--- src/rtl/subsys_power_seq_if.sv ---
// Control/status bundle between the PMU register side and the power sequencer.
// The master drives per-domain requests; the slave (sequencer) drives power-gating controls.
interface subsys_power_seq_if #(
  parameter int unsigned N_DOMAINS = 4
) ();
  logic [N_DOMAINS-1:0] enable_power;
  logic [N_DOMAINS-1:0] power_switch_en;
  logic [N_DOMAINS-1:0] iso_en;
  logic [N_DOMAINS-1:0] clk_en;
  logic [N_DOMAINS-1:0] reset_gated_out;
  logic [N_DOMAINS-1:0] power_domain_on;
  logic [N_DOMAINS-1:0] busy;

  modport master (
    output enable_power,
    input  power_switch_en,
    input  iso_en,
    input  clk_en,
    input  reset_gated_out,
    input  power_domain_on,
    input  busy
  );

  modport slave (
    input  enable_power,
    output power_switch_en,
    output iso_en,
    output clk_en,
    output reset_gated_out,
    output power_domain_on,
    output busy
  );
endinterface

--- src/rtl/subsys_power_seq.sv ---
// Multi-domain power sequencer: per-domain FSM orders switch, isolation, clock enable and
// reset on power-up and reverses the order on power-down. All outputs are registered.
module subsys_power_seq #(
  parameter int unsigned N_DOMAINS     = 4,
  parameter int unsigned CNT_W         = 8,
  parameter int unsigned SETTLE_CYCLES = 16,
  parameter int unsigned RST_HOLD      = 4
) (
  input  logic               clk_in,
  input  logic               reset_in,
  subsys_power_seq_if.slave  pwr_if
);

  typedef enum logic [2:0] {
    StOff,
    StPwrUp,
    StIsoRel,
    StClkOn,
    StOn,
    StRstAssert,
    StClkOff,
    StPwrDn
  } state_e;

  // Counters hold "remaining cycles minus one" so a value of 0 means leave on the next edge.
  localparam logic [CNT_W-1:0] SettleLoad = CNT_W'(SETTLE_CYCLES - 1);
  localparam logic [CNT_W-1:0] HoldLoad   = CNT_W'(RST_HOLD - 1);
  localparam logic [CNT_W-1:0] CntOne     = CNT_W'(1);

  state_e               state_q [N_DOMAINS];
  state_e               state_d [N_DOMAINS];
  logic [CNT_W-1:0]     cnt_q   [N_DOMAINS];
  logic [CNT_W-1:0]     cnt_d   [N_DOMAINS];

  logic [N_DOMAINS-1:0] sw_q,   sw_d;
  logic [N_DOMAINS-1:0] iso_q,  iso_d;
  logic [N_DOMAINS-1:0] clk_q,  clk_d;
  logic [N_DOMAINS-1:0] rst_q,  rst_d;
  logic [N_DOMAINS-1:0] on_q,   on_d;
  logic [N_DOMAINS-1:0] busy_q, busy_d;

  always_comb begin
    sw_d   = '0;
    iso_d  = '1;
    clk_d  = '0;
    rst_d  = '1;
    on_d   = '0;
    busy_d = '0;
    for (int i = 0; i < int'(N_DOMAINS); i++) begin
      state_d[i] = state_q[i];
      cnt_d[i]   = cnt_q[i];
      unique case (state_q[i])
        StOff: begin
          if (pwr_if.enable_power[i]) begin
            state_d[i] = StPwrUp;
            cnt_d[i]   = SettleLoad;
          end
        end
        StPwrUp: begin
          if (cnt_q[i] == '0) state_d[i] = StIsoRel;
          else                cnt_d[i]   = cnt_q[i] - CntOne;
        end
        StIsoRel: begin
          state_d[i] = StClkOn;
          cnt_d[i]   = HoldLoad;
        end
        StClkOn: begin
          if (cnt_q[i] == '0) state_d[i] = StOn;
          else                cnt_d[i]   = cnt_q[i] - CntOne;
        end
        StOn: begin
          if (!pwr_if.enable_power[i]) begin
            state_d[i] = StRstAssert;
            cnt_d[i]   = HoldLoad;
          end
        end
        StRstAssert: begin
          if (cnt_q[i] == '0) state_d[i] = StClkOff;
          else                cnt_d[i]   = cnt_q[i] - CntOne;
        end
        StClkOff: begin
          state_d[i] = StPwrDn;
          cnt_d[i]   = SettleLoad;
        end
        StPwrDn: begin
          if (cnt_q[i] == '0) state_d[i] = StOff;
          else                cnt_d[i]   = cnt_q[i] - CntOne;
        end
        default: state_d[i] = StOff;
      endcase

      // Outputs are decoded from the next state so they register alongside the state.
      sw_d[i]   = (state_d[i] != StOff) && (state_d[i] != StPwrDn);
      iso_d[i]  = (state_d[i] == StOff) || (state_d[i] == StPwrUp) || (state_d[i] == StPwrDn);
      clk_d[i]  = (state_d[i] == StClkOn) || (state_d[i] == StOn) ||
                  (state_d[i] == StRstAssert);
      rst_d[i]  = (state_d[i] != StOn);
      on_d[i]   = (state_d[i] == StOn);
      busy_d[i] = (state_d[i] != StOff) && (state_d[i] != StOn);
    end
  end

  always_ff @(posedge clk_in or posedge reset_in) begin
    if (reset_in) begin
      for (int i = 0; i < int'(N_DOMAINS); i++) begin
        state_q[i] <= StOff;
        cnt_q[i]   <= '0;
      end
      sw_q   <= '0;
      iso_q  <= '1;
      clk_q  <= '0;
      rst_q  <= '1;
      on_q   <= '0;
      busy_q <= '0;
    end else begin
      for (int i = 0; i < int'(N_DOMAINS); i++) begin
        state_q[i] <= state_d[i];
        cnt_q[i]   <= cnt_d[i];
      end
      sw_q   <= sw_d;
      iso_q  <= iso_d;
      clk_q  <= clk_d;
      rst_q  <= rst_d;
      on_q   <= on_d;
      busy_q <= busy_d;
    end
  end

  assign pwr_if.power_switch_en = sw_q;
  assign pwr_if.iso_en          = iso_q;
  assign pwr_if.clk_en          = clk_q;
  assign pwr_if.reset_gated_out = rst_q;
  assign pwr_if.power_domain_on = on_q;
  assign pwr_if.busy            = busy_q;

  // Safe-ordering invariants, bitwise across all domains.
  a_iso_needs_sw: assert property (@(posedge clk_in) disable iff (reset_in)
    ((~iso_q & ~sw_q) == '0));
  a_clk_needs_iso_off: assert property (@(posedge clk_in) disable iff (reset_in)
    ((clk_q & iso_q) == '0));
  a_rst_rel_needs_clk: assert property (@(posedge clk_in) disable iff (reset_in)
    ((~rst_q & ~clk_q) == '0));

endmodule

--- src/flat_wrapper.sv ---
// flat-port wrapper written by rule: the top's interface ports become plain ports
module subsys_power_seq_flat 
#(
  parameter int unsigned N_DOMAINS     = 4,
  parameter int unsigned CNT_W         = 8,
  parameter int unsigned SETTLE_CYCLES = 16,
  parameter int unsigned RST_HOLD      = 4
)
  (clk_in, reset_in, pwr_if_enable_power, pwr_if_power_switch_en, pwr_if_iso_en, pwr_if_clk_en, pwr_if_reset_gated_out, pwr_if_power_domain_on, pwr_if_busy);
  subsys_power_seq_if #(.N_DOMAINS(N_DOMAINS)) pwr_if_i ();
  input  logic clk_in;
  input  logic reset_in;
  input wire logic [$bits(pwr_if_i.enable_power)-1:0] pwr_if_enable_power;
  output wire logic [$bits(pwr_if_i.power_switch_en)-1:0] pwr_if_power_switch_en;
  output wire logic [$bits(pwr_if_i.iso_en)-1:0] pwr_if_iso_en;
  output wire logic [$bits(pwr_if_i.clk_en)-1:0] pwr_if_clk_en;
  output wire logic [$bits(pwr_if_i.reset_gated_out)-1:0] pwr_if_reset_gated_out;
  output wire logic [$bits(pwr_if_i.power_domain_on)-1:0] pwr_if_power_domain_on;
  output wire logic [$bits(pwr_if_i.busy)-1:0] pwr_if_busy;
  assign pwr_if_i.enable_power = pwr_if_enable_power;
  assign pwr_if_power_switch_en = pwr_if_i.power_switch_en;
  assign pwr_if_iso_en = pwr_if_i.iso_en;
  assign pwr_if_clk_en = pwr_if_i.clk_en;
  assign pwr_if_reset_gated_out = pwr_if_i.reset_gated_out;
  assign pwr_if_power_domain_on = pwr_if_i.power_domain_on;
  assign pwr_if_busy = pwr_if_i.busy;
  subsys_power_seq #(.N_DOMAINS(N_DOMAINS), .CNT_W(CNT_W), .SETTLE_CYCLES(SETTLE_CYCLES), .RST_HOLD(RST_HOLD)) u_core (.clk_in(clk_in), .reset_in(reset_in), .pwr_if(pwr_if_i));
endmodule
--- config.mk ---
export PLATFORM = ihp-sg13g2
export DESIGN_NAME = subsys_power_seq_flat
export DESIGN_NICKNAME = d
export VERILOG_FILES = /design/src/rtl/subsys_power_seq_if.sv /design/src/rtl/subsys_power_seq.sv /design/src/flat_wrapper.sv
export SDC_FILE = /design/constraint.sdc
export NUM_CORES = 1
export LEC_CHECK = 0
export ABC_CLOCK_PERIOD_IN_PS = 2650
export BUFFER_PORTS_ARGS = -buffer_cell sg13g2_buf_2
export CORE_AREA = 24 24 137 112
export DETAILED_ROUTE_END_ITERATION = 6
export DIE_AREA = 0 0 161 136
export GPL_TIMING_DRIVEN = 0
export PLACE_DENSITY = 0.86
export SLEW_MARGIN = 10
export SYNTH_ARGS = -nofsm -noshare
export SYNTH_HDL_FRONTEND = slang
export SYNTH_SLANG_ARGS = --single-unit
--- constraint.sdc ---
create_clock -name clk_in -period 2.65 [get_ports clk_in]
set_input_delay 0.1325 -clock clk_in [delete_from_list [all_inputs] [get_ports clk_in]]
set_output_delay 0.1325 -clock clk_in [all_outputs]
set_load 0.01 [all_outputs]
==> qor.tcl, run 1 <==
set qor(dp_hpwl_mm) 7.01
set qor(synth.top_cells.by_area) {sg13g2_dfrbpq_1 57%, sg13g2_a21oi_1 4.0%, sg13g2_o21ai_1 4.0%}
set qor(leakagePower_nw) 210
set qor(postRouteAntennaNets) 0
set qor(synth_comb_area_leader) {simple AND/OR/NAND/NOR gates}
set qor(worst_setup_path_endpoint) {u_core.pwr_if.power_domain_on[2]}
set qor(yosysMostFrequentCell) {sg13g2_dfrbpq_1}
set qor(fill_cell_total_of_the_finished_layout) 396
set qor(dominantRegCellSynth) {sg13g2_dfrbpq_1}
set qor(maxCapViolCount) 0
set qor(globalRoutemetal2Util) 0.167
set qor(clockBufferDepth) 2
set qor(ys_seq_elements) 68
set qor(numClockSinks) 68
set qor(cp.arrival_ns) 1.44
set qor(maxSlewViolCount) 0
set qor(fmax_mhz) 783
set qor(grt_pass1_vias) 2499
set qor(globalplace.congestion) 0.497
set qor(place_inst) 382
set qor(synth.yosys.warnings) 1
set qor(hold_path.class) {in2reg}
set qor(grt.metal3_usage) 0.0901
set qor(fin_crit_ns) 1.28
set qor(die-width_microns) 161
set qor(synth.top_cell.area_share) 0.567
set qor(grt-ovfl-total) 0
set qor(timing.critical_path.from) {u_core.cnt_q[12]}
set qor(global_route.peak_usage_layer) {Metal2}
set qor(drt-initial-drc-count) 200
set qor(timing.final.setup_violations) 0
set qor(rrSetupSlack_ns) 1.37
set qor(core_area_sq_mm) 0.00938
set qor(post-route-worst-setup-slack_ns) 1.37
set qor(setup.worst_path.start_class) {flop}
set qor(hp-start) {pwr_if_enable_power[0]}
set qor(synth_cell_type_count) 31
set qor(die_height_microns) 136
set qor(ir_drop_mv) 4.09
set qor(synth_top_area_cell) {sg13g2_dfrbpq_1}
set qor(synth.cell_area_sq_mm) 0.00587
set qor(sequential_element_share_of_the_synthesized_area) 0.567
set qor(grt_pass1_wl_mm) 15.3
set qor(tritoncts.num_buffers) 17
set qor(critical_path.reg2reg.startpoint) {u_core.cnt_q[12]}
set qor(rsz_0062_raised_after_global_routing) {no}
set qor(post-layout-total-power_mw) 3.33
set qor(syn-mean-instance-area_sq_um) 17.8
set qor(tritoncts) {done}
set qor(synth.net_count) 336
set qor(cts_setup_buffers) 0
set qor(via_count) 2610
set qor(cp.required_ns) 2.81
set qor(clock-root-buffer) {sg13g2_buf_4}
set qor(pin_count_of_the_biggest_net_entering_global_routing) 17
set qor(synth_common_cells) {68 x sg13g2_dfrbpq_1, 26 x sg13g2_a21oi_1, 26 x sg13g2_o21ai_1, 23 x sg13g2_inv_1, 22 x sg13g2_nor2_1}
set qor(power.share.clock) 0.226
set qor(grt_usage) 0.0617
set qor(first_pass_iters) 4
set qor(area_delta_synth_final_pct) 15.9
set qor(cts.htree.levels) 4
set qor(intPower_mw) 2.54
set qor(worst_r2r_path_depth) 3
set qor(gr-usage-metal4) 0
set qor(max-slew-margin-rel) 0.841
set qor(synth_xor_xnor_area_share) 0.0272
set qor(placement_rows) 22
set qor(remaining_drcs) 0
set qor(timing.final.crit_share) 0.482
set qor(critPathCaptureType) {flop}
set qor(initial_utilization) 0.626
set qor(p_sw_mw) 0.795
set qor(routed_wl_mm) 9.35
set qor(finish.cell_count_without_fillers) 414
set qor(run_status) {finished with violations}
set qor(clkLatencyLatePin_ns) 0.33
set qor(drive_above_1_share) 0.140
set qor(port_buffer_cells) 29
set qor(final.setup_skew_ns) 0.00732
set qor(n_tap_cell) 0
set qor(number_of_diodes_added_for_antenna_fixing) 0
set qor(critical_path.max_fanout) 6
set qor(post_synth_mux_area_share) 0.0216
set qor(antenna_found_initial) 0
set qor(netlist_instances) 330
set qor(synth-simple-area-share) 0.217
set qor(timing.setup.critical_path_class) {reg2reg}
set qor(p_comb_frac) 0.217
set qor(layout.core_utilization) 0.726
set qor(violations) {max-fanout violations}
set qor(layout.nets) 410
set qor(power-per-cell-area_mw_per_mm2) 489
set qor(hold_viol) 0
set qor(drv_fanout) 1
set qor(place_ws_ns) 1.43
set qor(floorplan.die_area_sq_mm) 0.0219
set qor(timing.setup.tns_ns) 0
set qor(netSwitchingFraction) 0.239
set qor(compound_cell_area_share_of_the_yosys_netlist) 0.124
set qor(top_level_ports) 30
set qor(detail_route.vias_per_cell) 6.30
set qor(regToRegEndpoint) {u_core.pwr_if.power_domain_on[2]}
set qor(clk_transition_reported_paths_ns) 0.03
set qor(routed_wire_length_per_instance_microns) 22.6
set qor(power.share.sequential) 0.557
set qor(tightestPinTransition_ns) 0.398
worst max-delay path, stage by stage (launching register included):
cell             delay (ns)
sg13g2_dfrbpq_1        0.23
sg13g2_nor4_1          0.38
sg13g2_nand4_1         0.27
sg13g2_o21ai_1         0.22
cell families (layout without fill, tap and decap cells):
group,count (synthesis),in the layout
buffers and inverters,38,122
XOR/XNOR,11,11
multiplexers,7,7
AND/OR/NAND/NOR,133,133
flip-flops,68,68
AO/OA/AOI/OAI,73,73
power by group through the flow:
stage / logic (mW) / registers [mW] / clock network, mW
finish: 0.723 / 1.86 / 0.753
global route: 0.807 / 1.88 / 0.811
CTS: 0.725 / 1.85 / 0.765
detailed placement: 0.715 / 1.87 / 0
global placement: 0.666 / 1.86 / 0
floorplan: 0.503 / 1.85 / 0
timing repair:
item,CTS,global route
hold buffers,1,2
gates resized for setup,0,0
endpoints found under the hold margin,1,3
sequential cells by signal, summed over array words and instances (netlist names):
name / flops
u_core.cnt_q: 32
u_core.pwr_if.busy: 4
u_core.pwr_if.clk_en: 4
u_core.pwr_if.iso_en: 4
u_core.pwr_if.power_domain_on: 4
u_core.pwr_if.power_switch_en: 4
u_core.pwr_if.reset_gated_out: 4
u_core.state_q: 12
cell usage in the layout, fill, tap and decap left out, drive strengths merged:
cell / synthesis / layout
buf: 14 / 83
dfrbpq: 68 / 68
inv: 24 / 36
a21oi: 26 / 26
o21ai: 26 / 26
nor2: 22 / 22
nor3: 17 / 17
nand2: 16 / 16
nand2b: 12 / 12
nand3: 12 / 12
a21o: 12 / 12
nor2b: 11 / 11
nor4: 11 / 11
xnor2: 9 / 9
mux2: 7 / 7
and2: 7 / 7
a22oi: 7 / 7
nand3b: 6 / 6
nand4: 4 / 4
or3: 4 / 4
and3: 3 / 3
or2: 3 / 3
dlygate4sd3: 0 / 3
or4: 3 / 3
and4: 2 / 2
xor2: 2 / 2
a221oi: 2 / 2
cell type report:
cell class / count / area (sq um) / share of cell area
sequential: 68 / 3330 / 0.489
multi-input combinational: 224 / 2290 / 0.337
timing repair buffer: 55 / 479 / 0.0703
clock buffer: 17 / 392 / 0.0576
inverter: 24 / 136 / 0.0200
buffer: 14 / 112 / 0.0165
clock inverter: 12 / 65.3 / 0.00959
how the worst min path moves through the flow:
stage	endpoint	slack [ns]	cells past startpoint
final	u_core.pwr_if.reset_gated_out[0]	0.02	3
after global routing	u_core.pwr_if.power_switch_en[0]	0.004	3
after CTS	u_core.pwr_if.power_domain_on[1]	0.005	3
after detailed placement	u_core.cnt_q[15]	0.29	1
after global placement	u_core.cnt_q[31]	0.28	1
after floorplan	u_core.pwr_if.power_domain_on[0]	0.24	2
layer usage:
| layer | wire, microns | part of all wire |
|---|---|---|
| Metal5 | 0 | 0 |
| Metal4 | 281 | 0.030 |
| Metal3 | 3810 | 0.41 |
| Metal2 | 5260 | 0.56 |
metrics by stage:
| stage | area, sq um | hold slack (ns) |
|---|---|---|
| 2_1_floorplan | 5870 | 0.240 |
| 3_3_place_gp | 6140 | 0.280 |
| 3_5_place_dp | 6300 | 0.290 |
| 4_1_cts | 6780 | 0.00525 |
| 5_1_grt | 6810 | 0.00368 |
| 6_report | 6810 | 0.0231 |
No activity file was read; power rests on OpenSTA's default activity.
==> run 2, diff against run 1 <==
--- a/config.mk
+++ b/config.mk
@@ -5,13 +5,14 @@
 export SDC_FILE = /design/constraint.sdc
 export NUM_CORES = 1
 export LEC_CHECK = 0
-export ABC_CLOCK_PERIOD_IN_PS = 2650
+export ABC_AREA = 1
+export ABC_CLOCK_PERIOD_IN_PS = 1100
 export BUFFER_PORTS_ARGS = -buffer_cell sg13g2_buf_2
-export CORE_AREA = 24 24 137 112
+export CORE_AREA = 24 24 149 121
 export DETAILED_ROUTE_END_ITERATION = 6
-export DIE_AREA = 0 0 161 136
+export DIE_AREA = 0 0 173 145
 export GPL_TIMING_DRIVEN = 0
-export PLACE_DENSITY = 0.86
+export PLACE_DENSITY = 0.77
 export SLEW_MARGIN = 10
 export SYNTH_ARGS = -nofsm -noshare
 export SYNTH_HDL_FRONTEND = slang
==> constraint.sdc (replaced) <==
create_clock -name clk_in -period 1.1 [get_ports clk_in]
set_input_delay 0.055 -clock clk_in [delete_from_list [all_inputs] [get_ports clk_in]]
set_output_delay 0.055 -clock clk_in [all_outputs]
set_load 0.01 [all_outputs]
==> qor.tcl, run 2 <==
set qor(power-per-cell-area_mw_per_mm2) 829 ;# +69%
set qor(timing.setup.critical_path_class) {reg2reg}
set qor(grt-ovfl-total) 0 ;# unchanged
set qor(rsz_0062_raised_after_global_routing) {yes}
set qor(grt_usage) 0.0697 ;# +0.00801
set qor(tightestPinTransition_ns) 0.251 ;# -0.147 ns
set qor(post-route-worst-setup-slack_ns) -0.296 ;# -1.67 ns
set qor(detail_route.wirelength.metal2_mm) 7.79 ;# +48%
set qor(clkLatencyLatePin_ns) 0.33 ;# about the same
set qor(yosysMostFrequentCell) {sg13g2_nand2_1}
set qor(tritoncts.num_buffers) 17 ;# unchanged
set qor(sequential_element_share_of_the_synthesized_area) 0.546 ;# -0.0208
set qor(synth_common_cells) {104 x sg13g2_nand2_1, 69 x sg13g2_inv_1, 68 x sg13g2_dfrbpq_1, 35 x sg13g2_o21ai_1, 30 x sg13g2_a21oi_1}
set qor(n_tap_cell) 0 ;# unchanged
set qor(timing.final.setup_violations) 65 ;# +65
set qor(drive_above_1_share) 0.325 ;# +0.185
set qor(placement_rows) 25 ;# +14%
set qor(hold_viol) 0 ;# unchanged
set qor(post-layout-total-power_mw) 6.99 ;# +110%
set qor(clk_transition_reported_paths_ns) 0.03 ;# about the same
set qor(grt_pass1_wl_mm) 20.9 ;# +37%
set qor(worst_r2r_path_depth) 12 ;# +9
set qor(synth_top_area_cell) {sg13g2_dfrbpq_1}
set qor(regToRegEndpoint) {u_core.cnt_q[27]}
set qor(timing.final.crit_share) 1.27 ;# +0.787
set qor(hp-start) {pwr_if_enable_power[1]}
set qor(syn-mean-instance-area_sq_um) 14.7 ;# -17%
set qor(layout_commonest_cell) {sg13g2_buf_1}
set qor(die_height_microns) 145 ;# +6.6%
set qor(synth.top_cells.by_area) {sg13g2_dfrbpq_1 55%, sg13g2_nand2_1 12%, sg13g2_inv_1 6.2%}
set qor(clockBufferDepth) 2 ;# unchanged
set qor(largest_register_ffs) 32 ;# unchanged
set qor(top_regs) {u_core.cnt_q x32, u_core.state_q x12}
set qor(routed_wl_mm) 14.0 ;# +50%
set qor(pin_count_of_the_biggest_net_entering_global_routing) 17 ;# unchanged
set qor(synth.yosys.warnings) 1 ;# unchanged
set qor(fmax_mhz) 717 ;# -8.5%
set qor(cp.arrival_ns) 1.61 ;# +0.17 ns
set qor(via_count) 3520 ;# +35%
set qor(ctsHoldBuffers) 0 ;# -1
set qor(synth.net_count) 420 ;# +25%
set qor(grt_pass1_vias) 3275 ;# +31%
set qor(wl_metal4_mm) 1.00 ;# +260%
set qor(setup.worst_path.start_class) {flop}
set qor(number_of_diodes_added_for_antenna_fixing) 0 ;# unchanged
set qor(fin_crit_ns) 1.40 ;# +0.119 ns
set qor(globalplace.congestion) 0.496 ;# -0.28%
set qor(tritoncts) {done}
set qor(clock-root-buffer) {sg13g2_buf_4}
set qor(maxSlewViolCount) 0 ;# unchanged
set qor(violations) {max-fanout violations, negative setup slack}
set qor(layout.nets) 581 ;# +42%
set qor(maxCapViolCount) 0 ;# unchanged
set qor(synth_cell_type_count) 25 ;# -19%
set qor(max-slew-margin-rel) 0.900 ;# +0.0584
set qor(run_status) {finished with violations}
set qor(first_pass_iters) 4 ;# unchanged
set qor(critical_path.max_fanout) 8 ;# +2
set qor(synth.cell_area_sq_mm) 0.00610 ;# +3.8%
set qor(ys_seq_elements) 68 ;# unchanged
set qor(ir_drop_mv) 9.01 ;# +120%
set qor(port_buffer_cells) 29 ;# unchanged
set qor(routed-wl-metal3_mm) 5.22 ;# +37%
set qor(netlist_instances) 414 ;# +25%
set qor(synth.top_cell.area_share) 0.546 ;# -0.0208
set qor(die-width_microns) 173 ;# +7.5%
set qor(postRouteAntennaNets) 0 ;# unchanged
set qor(cp.required_ns) 1.31 ;# -1.50 ns
set qor(holdPathEnd) {u_core.pwr_if.clk_en[1]}
set qor(detail_route.vias_per_cell) 5.99 ;# -5.0%
set qor(core_area_sq_mm) 0.0118 ;# +26%
set qor(top_level_ports) 30 ;# unchanged
set qor(min_path_cells) 6 ;# +3
set qor(numClockSinks) 68 ;# unchanged
set qor(drv_fanout) 1 ;# unchanged
set qor(hold_path.class) {in2reg}
set qor(place_inst) 464 ;# +21%
set qor(fill_cell_total_of_the_finished_layout) 510 ;# +29%
set qor(timing.setup.tns_ns) -12.64 ;# -12.64 ns
set qor(floorplan.die_area_sq_mm) 0.0251 ;# +15%
set qor(leakagePower_nw) 284 ;# +35%
set qor(critPathCaptureType) {flop}
set qor(dp_hpwl_mm) 7.37 ;# +5.2%
set qor(rrSetupSlack_ns) -0.30 ;# -1.67 ns
set qor(critical_path.reg2reg.startpoint) {u_core.cnt_q[26]}
set qor(initial_utilization) 0.517 ;# -0.109
set qor(finish.cell_count_without_fillers) 588 ;# +42%
set qor(register_bank_with_the_most_flops) {u_core.cnt_q}
set qor(cts.htree.levels) 4 ;# unchanged
set qor(area_delta_synth_final_pct) 38.3
set qor(routed_wire_length_per_instance_microns) 23.8 ;# +5.5%
set qor(dominantRegCellSynth) {sg13g2_dfrbpq_1}
set qor(drt-initial-drc-count) 442 ;# +120%
set qor(antenna_found_initial) 0 ;# unchanged
set qor(final.setup_skew_ns) 0.00851 ;# +0.00119 ns
set qor(layout_common_cells) {86 x sg13g2_buf_1, 67 x sg13g2_inv_1, 57 x sg13g2_nand2_2, 57 x sg13g2_dfrbpq_1, 53 x sg13g2_nand2_1}
set qor(remaining_drcs) 0 ;# unchanged
## run 2: cell types whose count changed after synthesis, moves of 7 or more
| cell | before | now |
|---|---|---|
| sg13g2_a21o_1 | 12 | 3 |
| sg13g2_nand2b_1 | 12 | 5 |
| sg13g2_buf_1 | 8 | 1 |
| sg13g2_o21ai_1 | 26 | 35 |
| sg13g2_nor4_1 | 8 | 1 |
| sg13g2_inv_1 | 23 | 69 |
| sg13g2_nand2_1 | 15 | 104 |
| sg13g2_nor3_1 | 17 | 2 |
| sg13g2_nand3_1 | 12 | 25 |
| sg13g2_mux2_1 | 7 | 0 |
## run 2: cell families after synthesis
| group | count (synthesis) | synth area share |
|---|---|---|
| compound gates | 73 | 0.112 |
| flops | 68 | 0.546 |
| simple gates | 194 | 0.261 |
| xor+xnor | 4 | 0.00952 |
| buf+inv | 75 | 0.0708 |
## run 2: worst max-delay path by stage
stage	end	start	slack (ns)
after floorplan	u_core.pwr_if.power_domain_on[1]	u_core.cnt_q[16]	-0.17
after global placement	u_core.pwr_if.clk_en[1]	u_core.cnt_q[16]	-0.44
after detailed placement	u_core.cnt_q[11]	u_core.cnt_q[9]	-0.66
after CTS	u_core.cnt_q[29]	u_core.cnt_q[24]	-0.17
after global routing	u_core.cnt_q[27]	u_core.cnt_q[25]	-0.40
final	u_core.cnt_q[27]	u_core.cnt_q[26]	-0.30
## run 2: layout make-up
type                            instances  area (sq um)  area share
Sequential cell                        68          3350       0.397
Buffer                                  4          70.8     0.00839
Multi-Input combinational cell        271          2600       0.308
Clock buffer                           20           414      0.0491
Timing Repair Buffer                  143          1510       0.179
Clock inverter                         12          65.3     0.00775
Inverter                               70           423      0.0501
## run 2: critical path: stages (launching register included)
cell and delay, ns:
sg13g2_dfrbpq_2 0.19, sg13g2_nor3_2 0.12, sg13g2_nand2b_1 0.12, sg13g2_nor2_2 0.08, sg13g2_nand2b_1 0.11, sg13g2_nor2_2 0.10
sg13g2_nand2_2 0.09, sg13g2_o21ai_1 0.07, sg13g2_buf_4 0.13, sg13g2_nand2_2 0.08, sg13g2_buf_8 0.10, sg13g2_nand2_2 0.04
sg13g2_nand2_2 0.05
## run 2: timing repair
action	in CTS	in global routing
setup buffers	93	19
pin swaps	29	31
endpoints found under the hold margin	0	0
setup endpoints to repair	66	67
gates resized for setup	86	39
## run 2: metrics by stage
| step | hold slack, ns | setup WS [ns] | area, sq um | utilization |
|---|---|---|---|---|
| global placement | 0.262 | -0.435 | 6460 | 0.548 |
| CTS | 0.0669 | -0.170 | 8150 | 0.691 |
| floorplan | 0.222 | -0.170 | 6200 | - |
| global route | 0.0987 | -0.401 | 8430 | 0.715 |
| detailed placement | 0.263 | -0.658 | 6610 | 0.561 |
| finish | 0.0934 | -0.296 | 8430 | 0.715 |
## run 2: per-layer routing
metal	up-vias	part of all wire	GRT usage
Metal3	196	0.37	0.0959
Metal2	1609	0.56	0.194
Metal4	0	0.072	0
Metal1	1715	-	-
Metal5	-	0	0
## run 2: power breakdown
part           switching (mW)  internal, mW
logic                   0.727         0.697
clock network           0.741          1.16
registers               0.108          3.56
==> run 3, diff against run 2 <==
--- a/config.mk
+++ b/config.mk
@@ -5,15 +5,15 @@
 export SDC_FILE = /design/constraint.sdc
 export NUM_CORES = 1
 export LEC_CHECK = 0
-export ABC_AREA = 1
+export ABC_AREA = 0
 export ABC_CLOCK_PERIOD_IN_PS = 1100
 export BUFFER_PORTS_ARGS = -buffer_cell sg13g2_buf_2
-export CORE_AREA = 24 24 149 121
+export CORE_AREA = 24 24 147 120
 export DETAILED_ROUTE_END_ITERATION = 6
-export DIE_AREA = 0 0 173 145
+export DIE_AREA = 0 0 171 144
 export GPL_TIMING_DRIVEN = 0
-export PLACE_DENSITY = 0.77
-export SLEW_MARGIN = 10
+export PLACE_DENSITY = 0.76
+export SLEW_MARGIN = 20
 export SYNTH_ARGS = -nofsm -noshare
 export SYNTH_HDL_FRONTEND = slang
 export SYNTH_SLANG_ARGS = --single-unit
==> qor.tcl, run 3 (same netlist as run 1, synthesis figures left out) <==
set qor(top_regs) {u_core.cnt_q x32, u_core.state_q x12}
set qor(clock-root-buffer) {sg13g2_buf_4}
set qor(critPathMaxStageDelay_ns) 0.21 ;# +0.02 ns
set qor(standard_cell_with_the_maximum_stage_delay_on_the_critical_path) {sg13g2_dfrbpq_2}
set qor(floorplan.die_area_sq_mm) 0.0246 ;# -1.8%
set qor(dp_hpwl_mm) 6.89 ;# -6.6%
set qor(drive_above_1_share) 0.209 ;# -0.116
set qor(routed_wl_mm) 10.2 ;# -27%
set qor(setup.worst_path.start_class) {flop}
set qor(fmax_mhz) 926 ;# +29%
set qor(number_of_diodes_added_for_antenna_fixing) 0 ;# unchanged
set qor(netSwitchingFraction) 0.243 ;# +0.0171
set qor(remaining_drcs) 0 ;# unchanged
set qor(hold_path.class) {in2async}
set qor(cp.arrival_ns) 1.29 ;# -0.32 ns
set qor(register_bank_with_the_most_flops) {u_core.cnt_q}
set qor(grt_pass1_vias) 2777 ;# -15%
set qor(critical-path-top-delay-family) {simple AND/OR/NAND/NOR gates}
set qor(finish.cell_count_without_fillers) 445 ;# -24%
set qor(via_count) 2796 ;# -21%
set qor(tritoncts.num_buffers) 17 ;# unchanged
set qor(grt_usage) 0.0569 ;# -0.0128
set qor(layout.nets) 441 ;# -24%
set qor(rsz_0062_raised_after_global_routing) {yes}
set qor(globalplace.congestion) 0.473 ;# -4.6%
set qor(maxSlewViolCount) 0 ;# unchanged
set qor(drt-initial-drc-count) 323 ;# -27%
set qor(wl_metal4_microns) 375 ;# -63%
set qor(top_level_ports) 30 ;# unchanged
set qor(timing.final.setup_violations) 0 ;# -100%
set qor(n_tap_cell) 0 ;# unchanged
set qor(critical_path.reg2reg.startpoint) {u_core.cnt_q[4]}
set qor(leakagePower_nw) 299 ;# +5.2%
set qor(clockBufferDepth) 2 ;# unchanged
set qor(placement_rows) 24 ;# -4.0%
set qor(routed_wire_length_per_instance_microns) 22.9 ;# -4.0%
set qor(antenna_found_initial) 0 ;# unchanged
set qor(regToRegEndpoint) {u_core.cnt_q[3]}
set qor(core_area_sq_mm) 0.0111 ;# -5.5%
set qor(intPower_mw) 6.18 ;# +14%
set qor(tightestPinTransition_ns) 0.242 ;# -0.00895 ns
set qor(p_comb_frac) 0.226 ;# +0.022
set qor(power-per-cell-area_mw_per_mm2) 1130 ;# +36%
set qor(fill_cell_total_of_the_finished_layout) 514 ;# +0.78%
set qor(worstPathBufferInverterCount) 3 ;# +1
set qor(post-layout-total-power_mw) 8.16 ;# +17%
set qor(maxCapViolCount) 0 ;# unchanged
set qor(worst_setup_path_endpoint) {u_core.cnt_q[3]}
set qor(timing.setup.critical_path_class) {reg2reg}
set qor(fin_crit_ns) 1.08 ;# -0.316 ns
set qor(critPathCaptureType) {flop}
set qor(clk_transition_reported_paths_ns) 0.03 ;# about the same
set qor(cts.htree.levels) 4 ;# unchanged
set qor(die-width_microns) 171 ;# -1.2%
set qor(run_status) {finished with violations}
set qor(worst_r2r_path_depth) 7 ;# -5
set qor(detail_route.wirelength.metal2_mm) 5.34 ;# -31%
set qor(violations) {max-fanout violations}
set qor(timing.setup.tns_ns) 0 ;# +12.64 ns
set qor(worst_hold_margin_ns) 0.0560 ;# -0.0373 ns
set qor(largest_register_ffs) 32 ;# unchanged
set qor(p_sw_mw) 1.98 ;# +26%
set qor(final.setup_skew_ns) 0.00952 ;# +0.00101 ns
set qor(initial_utilization) 0.527 ;# +0.00993
set qor(ir_drop_mv) 15.7 ;# +74%
set qor(cp.required_ns) 1.31 ;# about the same
set qor(pin_count_of_the_biggest_net_entering_global_routing) 17 ;# unchanged
set qor(area_delta_synth_final_pct) 23.2
set qor(timing.critical_path.from) {u_core.cnt_q[4]}
set qor(critical_path.max_fanout) 7 ;# -1
set qor(power.share.clock) 0.225 ;# -0.047
set qor(area_taken_by_multi_input_logic_gates_sq_mm) 0.00239 ;# -8.1%
set qor(die_height_microns) 144 ;# -0.69%
set qor(first_pass_iters) 4 ;# unchanged
set qor(power.share.sequential) 0.549 ;# +0.025
set qor(rrSetupSlack_ns) 0.02 ;# +0.32 ns
set qor(ff_latch_area_sq_mm) 0.00334 ;# -0.32%
set qor(tritoncts) {done}
set qor(cp_num_cells) 7 ;# -5
set qor(grt-ovfl-total) 0 ;# unchanged
set qor(grt_pass1_wl_mm) 16.5 ;# -21%
set qor(timing.critical_path.mode_cell) {sg13g2_a21oi_1}
set qor(max-slew-margin-rel) 0.903 ;# +0.00357
set qor(postRouteAntennaNets) 0 ;# unchanged
set qor(place_inst) 382 ;# -18%
set qor(cp_cell_sequence) {buf_4, nor4_2, nand4_1, buf_2, buf_1, a21oi_1, a21oi_1}
set qor(layout_common_cells) {63 x sg13g2_dfrbpq_1, 48 x sg13g2_buf_1, 41 x sg13g2_buf_2}
set qor(clkLatencyLatePin_ns) 0.34 ;# about the same
set qor(detail_route.vias_per_cell) 6.28 ;# +5.0%
set qor(timing.final.crit_share) 0.982 ;# -0.287
set qor(numClockSinks) 68 ;# unchanged
set qor(drv_fanout) 1 ;# unchanged
set qor(hold_viol) 0 ;# unchanged
set qor(routed-wl-metal3_mm) 4.47 ;# -14%
set qor(port_buffer_cells) 29 ;# unchanged
set qor(layout_commonest_cell) {sg13g2_dfrbpq_1}
[run 3: cell types whose count changed in the layout (fill, tap and decap cells not counted), sizes merged, moves of 6 or more]
cell    previous run  this run
a21o               3        12
buf              167       113
nand2b             6        12
nand3b             0         6
nor2              30        22
nor4               1        11
inv               82        36
o21ai             35        26
nor3               5        17
nand2            110        16
mux2               0         7
nand3             25        12
[run 3: worst min path at each step]
stage / endpoint / cells past startpoint / start
4_1_cts: u_core.pwr_if.power_switch_en[1] / 3 / reset_in
2_1_floorplan: u_core.pwr_if.power_domain_on[0] / 2 / pwr_if_enable_power[0]
3_5_place_dp: u_core.pwr_if.power_switch_en[3] / 3 / pwr_if_enable_power[3]
3_3_place_gp: u_core.pwr_if.power_switch_en[3] / 3 / pwr_if_enable_power[3]
6_report: u_core.pwr_if.power_switch_en[1] / 3 / reset_in
5_1_grt: u_core.pwr_if.reset_gated_out[1] / 3 / reset_in
[run 3: what timing repair did]
action / CTS / global route
setup buffers: 11 / 20
pin swaps: 5 / 13
resized for setup: 8 / 23
endpoints found under the setup margin: 26 / 32
hold buffers: 4 / 0
hold endpoints to repair: 8 / 0
[run 3: power groups by stage]
| stage | registers, mW | logic [mW] | clock network [mW] |
|---|---|---|---|
| 2_1_floorplan | 4.46 | 1.21 | 0 |
| 3_3_place_gp | 4.47 | 1.62 | 0 |
| 3_5_place_dp | 4.50 | 1.70 | 0 |
| 4_1_cts | 4.46 | 1.78 | 1.88 |
| 5_1_grt | 4.55 | 2.07 | 1.99 |
| 6_report | 4.48 | 1.84 | 1.83 |
[run 3: area by class of cell]
type                            instances  area share
Sequential cell                        68       0.462
Multi-Input combinational cell        224       0.330
Timing Repair Buffer                   87       0.111
Clock buffer                           17      0.0542
Inverter                               24      0.0196
Buffer                                 13      0.0143
Clock inverter                         12     0.00903
[run 3: per-layer routing]
layer	share of wire	up-vias	track usage
Metal1	-	1432	-
Metal2	0.52	1270	0.138
Metal3	0.44	94	0.0922
Metal4	0.037	0	0.00176
Metal5	0	-	0
[run 3: per-stage QoR]
step | utilization | instance area, sq um | setup slack [ns]
finish | 0.649 | 7230 | 0.0201
global route | 0.649 | 7230 | -0.0436
CTS | 0.623 | 6940 | 0.000588
detailed placement | 0.566 | 6310 | -0.163
global placement | 0.551 | 6140 | -0.103
floorplan | - | 5880 | 0.0635
[run 3: tightest hold or removal path, stage by stage]
cell          delay, ns
sg13g2_buf_2       0.06
sg13g2_inv_2       0.03
sg13g2_buf_1       0.12
